File: src/rtl/point_delta_gen.sv
// Point-to-point absolute delta generator: turns a stream of (x,y) path points into clipped
// per-axis deltas (a,b) behind a single-entry output register, with a sticky clip counter.
module point_delta_gen #(
  parameter int COORD_W  = 8,
  parameter int DELTA_W  = 4,
  parameter int SATCNT_W = 8
) (
  input  logic                clk,
  input  logic                rst,
  input  logic                in_valid,
  output logic                in_ready,
  input  logic [COORD_W-1:0]  in_x,
  input  logic [COORD_W-1:0]  in_y,
  input  logic                in_first,
  output logic                out_valid,
  input  logic                out_ready,
  output logic [DELTA_W-1:0]  a,
  output logic [DELTA_W-1:0]  b,
  output logic                out_sat,
  output logic [SATCNT_W-1:0] sat_count,
  input  logic                sat_clr
);

  localparam logic [COORD_W-1:0]  CLIP_C   = COORD_W'((1 << DELTA_W) - 1);
  localparam logic [DELTA_W-1:0]  CLIP_D   = {DELTA_W{1'b1}};
  localparam logic [SATCNT_W-1:0] SAT_MAX  = {SATCNT_W{1'b1}};

  typedef enum logic {EMPTY, HOLD} state_t;

  state_t              state_q, state_d;
  logic [COORD_W-1:0]  x_prev_q, x_prev_d;
  logic [COORD_W-1:0]  y_prev_q, y_prev_d;
  logic                out_valid_q, out_valid_d;
  logic [DELTA_W-1:0]  a_q, a_d;
  logic [DELTA_W-1:0]  b_q, b_d;
  logic                out_sat_q, out_sat_d;
  logic [SATCNT_W-1:0] sat_count_q, sat_count_d;

  logic                accept;
  logic                produce;
  logic [COORD_W-1:0]  dx, dy;
  logic                clip_x, clip_y;

  assign in_ready = !out_valid_q || out_ready;
  assign accept   = in_valid && in_ready;
  assign produce  = accept && (state_q == HOLD) && !in_first;

  // Subtract the smaller from the larger so the magnitude never wraps.
  assign dx     = (in_x >= x_prev_q) ? (in_x - x_prev_q) : (x_prev_q - in_x);
  assign dy     = (in_y >= y_prev_q) ? (in_y - y_prev_q) : (y_prev_q - in_y);
  assign clip_x = (dx > CLIP_C);
  assign clip_y = (dy > CLIP_C);

  always_comb begin
    state_d     = state_q;
    x_prev_d    = x_prev_q;
    y_prev_d    = y_prev_q;
    out_valid_d = out_valid_q;
    a_d         = a_q;
    b_d         = b_q;
    out_sat_d   = out_sat_q;
    sat_count_d = sat_count_q;

    if (accept) begin
      x_prev_d = in_x;
      y_prev_d = in_y;
      state_d  = HOLD;
    end

    if (produce) begin
      a_d         = clip_x ? CLIP_D : dx[DELTA_W-1:0];
      b_d         = clip_y ? CLIP_D : dy[DELTA_W-1:0];
      out_sat_d   = clip_x || clip_y;
      out_valid_d = 1'b1;
    end else if (out_valid_q && out_ready) begin
      out_valid_d = 1'b0;
    end

    // Clear has priority over a coincident clipped pair.
    if (sat_clr) begin
      sat_count_d = '0;
    end else if (produce && (clip_x || clip_y) && (sat_count_q != SAT_MAX)) begin
      sat_count_d = sat_count_q + 1'b1;
    end
  end

  always_ff @(posedge clk) begin
    if (!rst) begin
      state_q     <= EMPTY;
      x_prev_q    <= '0;
      y_prev_q    <= '0;
      out_valid_q <= 1'b0;
      a_q         <= '0;
      b_q         <= '0;
      out_sat_q   <= 1'b0;
      sat_count_q <= '0;
    end else begin
      state_q     <= state_d;
      x_prev_q    <= x_prev_d;
      y_prev_q    <= y_prev_d;
      out_valid_q <= out_valid_d;
      a_q         <= a_d;
      b_q         <= b_d;
      out_sat_q   <= out_sat_d;
      sat_count_q <= sat_count_d;
    end
  end

  assign out_valid = out_valid_q;
  assign a         = a_q;
  assign b         = b_q;
  assign out_sat   = out_sat_q;
  assign sat_count = sat_count_q;

endmodule

File: config.mk
export PLATFORM = asap7
export DESIGN_NAME = point_delta_gen
export DESIGN_NICKNAME = d
export VERILOG_FILES = /design/src/rtl/point_delta_gen.sv
export SDC_FILE = /design/constraint.sdc
export NUM_CORES = 1
export LEC_CHECK = 0
export ABC_CLOCK_PERIOD_IN_PS = 1440
export BUFFER_PORTS_ARGS = -buffer_cell BUFx2_ASAP7_75t_R
export CORE_MARGIN = 1.5
export CORE_UTILIZATION = 56
export CORNER = WC
export DETAILED_ROUTE_END_ITERATION = 12
export PLACE_DENSITY = 0.84
export SKIP_CTS_REPAIR_TIMING = 1
export SYNTH_ARGS = -nofsm -noshare
export SYNTH_HDL_FRONTEND = slang
export SYNTH_SLANG_ARGS = --single-unit
File: constraint.sdc
# times in ps, capacitances in fF
create_clock -name clk -period 1440 [get_ports clk]
set_input_delay 288 -clock clk [delete_from_list [all_inputs] [get_ports clk]]
set_output_delay 288 -clock clk [all_outputs]
set_load 5 [all_outputs]
==> out/metrics.cfg <==
[final_layout]
area_growth_pct=3.10
multiInputGateArea_sq_um=32.5
post-route-util=0.601
antennaDiodeCount=0
seqCellArea_sq_um=10.2
drive_gt1_frac=0.460
layout.nets=397
fill_cells=398
instances_no_fill=442

[yosys]
ys_types=43
yosys.area.top_type=DFFHQNx1
synth_area_sq_um=48.0
syn-instance-count=372
avgSynthCellArea_sq_um=0.129
yosys-top-cells-area=DFFHQNx1 21%, OA211x2 7.8%, AOI211x1 5.1%
syn-num-nets=394
synth_common_cells=35 x DFFHQNx1, 32 x OA211x2, 28 x BUFx2
synth_ff_type=DFFHQNx1
async_reset_ff_frac=0
ys_ff_latch=35
synth_top_cell_area_share=0.213
yosys_warnings=1
synth.most_common_cell=DFFHQNx1
yosysSeqAreaShare=0.213

[worst_setup_path]
critPathArrivalTime_ps=803
worstSetupEndpoint=sat_count[6]$_SDFFE_PP0P_
r2r_slack_ps=780
crit_fanout=10
path_depth=10
cp-start-kind=input port
startpoint=in_x[1]
worstReg2RegStart=x_prev_q[1]$_SDFFE_PN0P_
required_ps=1500
cpMaxStageDelayCell=OR4x1
cpLargestDelayFamily=compound AO/OA/AOI/OAI gates
max_stage_delay_ps=80
reg2reg_depth=9
path_cells=BUFx2 -> AOI211x1 -> OR4x1 -> AO21x2 -> AO221x1 -> AO221x1 -> AOI211x1 -> AO31x2 -> OR4x2 -> AND3x1
cp-end-kind=flip-flop
crit_type=in2reg
r2r-end=sat_count[6]$_SDFFE_PP0P_
critPathBufInv=1

[timing]
slew_headroom=0.279
skew_ps=8.47
timing.final.ws_setup_ps=697
finalHoldViolCount=0
max_freq_mhz=1350
fin_crit_ps=743
setup_tns_ps=0
finalSetupViolCount=0
grt_setup_unrepaired=false
slew_violations=0
worstMarginPinSlew_ps=231
fin_crit_sh=0.516

[place]
gp_congestion=0.541
dp_cells=434
portBuffers=40
place_ws_ps=609
place_hpwl_microns=671

[clocking]
cts_sinks=35
htreeDepth=2
cts_tree=done
cts_buffers=5
cts_buffer_depth=2
root_buffer=BUFx2
insertion_delay_ps=82
clk_pin_slew_ps=57

[power_and_ir_drop]
peakVddDrop_v=0.000492
finalPower_mw=0.0684
power_leakage_nw=536
p_per_area_mw_per_mm2=1380

[drt]
drcViolationCount=0
via_per_inst=7.42
vias=3279
antenna_left=0
m3WireLength_microns=393
wire_per_inst_microns=1.92
routed_wirelength_microns=850
drt-m2-wl_microns=355
dr.pass1.iters=4
drt_iter0_markers=96
m4WireLength_microns=74

[floorplanning]
die-area_sq_um=150
die_w_microns=12.3
start_util=0.583
io_pins=41
fp-row-count=33
die_h_microns=12.3
core_sq_um=82.3

[hold_path]
min_path_cells=1
hp-class=reg2reg

[grt]
m4_usage=0.0197
grt_usage=0.0695
grt_pass1_wl_microns=1390
grt.busiest_layer=M2
grt_pass1_vias=2955
m3_usage=0.130
gr-total-overflow=0
grt_max_degree=34
grt_use_m2=0.169

[run_status]
status=complete, no violations

[job]
drv_cap=0

worst register-to-register path, stage by stage, from the launching register on:
cell and delay (ps):
DFFHQNx1 146, AOI211x1 68, OR4x1 80, AO21x2 59, AO221x1 50, AO221x1 54, AOI211x1 46, AO31x2 68
OR4x2 39, AND3x1 35
final cells by class:
type                            instances  share of cell area
Multi-Input combinational cell        266               0.656
Sequential cell                        35               0.206
Timing Repair Buffer                   41              0.0604
Tap cell                               66              0.0389
Inverter                               26              0.0230
Clock buffer                            6              0.0115
Clock inverter                          2             0.00354
cell families after synthesis:
group	count (synthesis)	share of synthesized area
XOR/XNOR	30	0.102
buffers and inverters	71	0.111
AO/OA/AOI/OAI	128	0.364
AND/OR/NAND/NOR	104	0.200
adder cells (fa/ha/maj)	4	0.0109
flip-flops	35	0.213
layer usage:
metal | part of all wire | up-vias
M1 | - | 1319
M2 | 0.42 | 1766
M3 | 0.46 | 166
M4 | 0.087 | 28
M5 | 0.032 | 0
M6 | 0 | 0
M7 | 0 | -
worst min-delay path by stage:
stage | start | slack, ps | to
after CTS | a[0]$_SDFFE_PN0P_ | 86 | a[0]$_SDFFE_PN0P_
after global placement | a[0]$_SDFFE_PN0P_ | 86 | a[0]$_SDFFE_PN0P_
after floorplan | b[1]$_SDFFE_PN0P_ | 83 | b[1]$_SDFFE_PN0P_
after detailed placement | b[1]$_SDFFE_PN0P_ | 86 | b[1]$_SDFFE_PN0P_
after global routing | a[0]$_SDFFE_PN0P_ | 88 | a[0]$_SDFFE_PN0P_
final | a[0]$_SDFFE_PN0P_ | 85 | a[0]$_SDFFE_PN0P_
metrics by stage:
| stage | area [sq um] | hold slack (ps) |
|---|---|---|
| 2_1_floorplan | 48.0 | 82.6 |
| 3_3_place_gp | 48.7 | 86.0 |
| 3_5_place_dp | 48.7 | 86.4 |
| 4_1_cts | 49.5 | 86.0 |
| 5_1_grt | 49.5 | 88.4 |
| 6_report | 49.5 | 85.1 |
cells in the final DEF, fill, tap and decap left out, types with 2 or more instances in the layout:
cell type,netlist,routed
AO211x2,8,8
AND4x1,5,5
XOR2x2,12,12
AO221x1,5,5
NOR3x1,2,2
OAI22x1,4,4
OAI21x1,9,9
AO22x1,3,3
BUFx2,28,46
OA31x2,4,4
OA21x2,11,11
AO32x1,4,4
OR4x1,7,7
OA211x2,32,32
MAJx2,4,4
OR3x1,8,8
OA22x2,4,4
OR2x2,12,12
XNOR2x2,13,13
AOI21x1,10,10
AO31x2,2,2
INVx1,26,26
AO21x1,13,13
XNOR2x1,5,5
AOI211x1,14,14
NOR2x1,11,11
AND2x2,16,16
AND3x1,13,13
AOI221x1,2,2
DFFHQNx1,35,35
NAND2x1,26,26
power by group:
group	switching, mW	total, mW	internal, mW
logic	0.0136	0.0281	0.0141
clock network	0.00863	0.0143	0.00570
registers	0.00210	0.0260	0.0238
registers in the layout, indices dropped and copies added, names as in the netlist:
name       flops
x_prev_q       8
a              4
state_q        1
sat_count      8
out_valid      1
b              4
out_sat        1
y_prev_q       8
No activity file was read; power rests on OpenSTA's default activity.
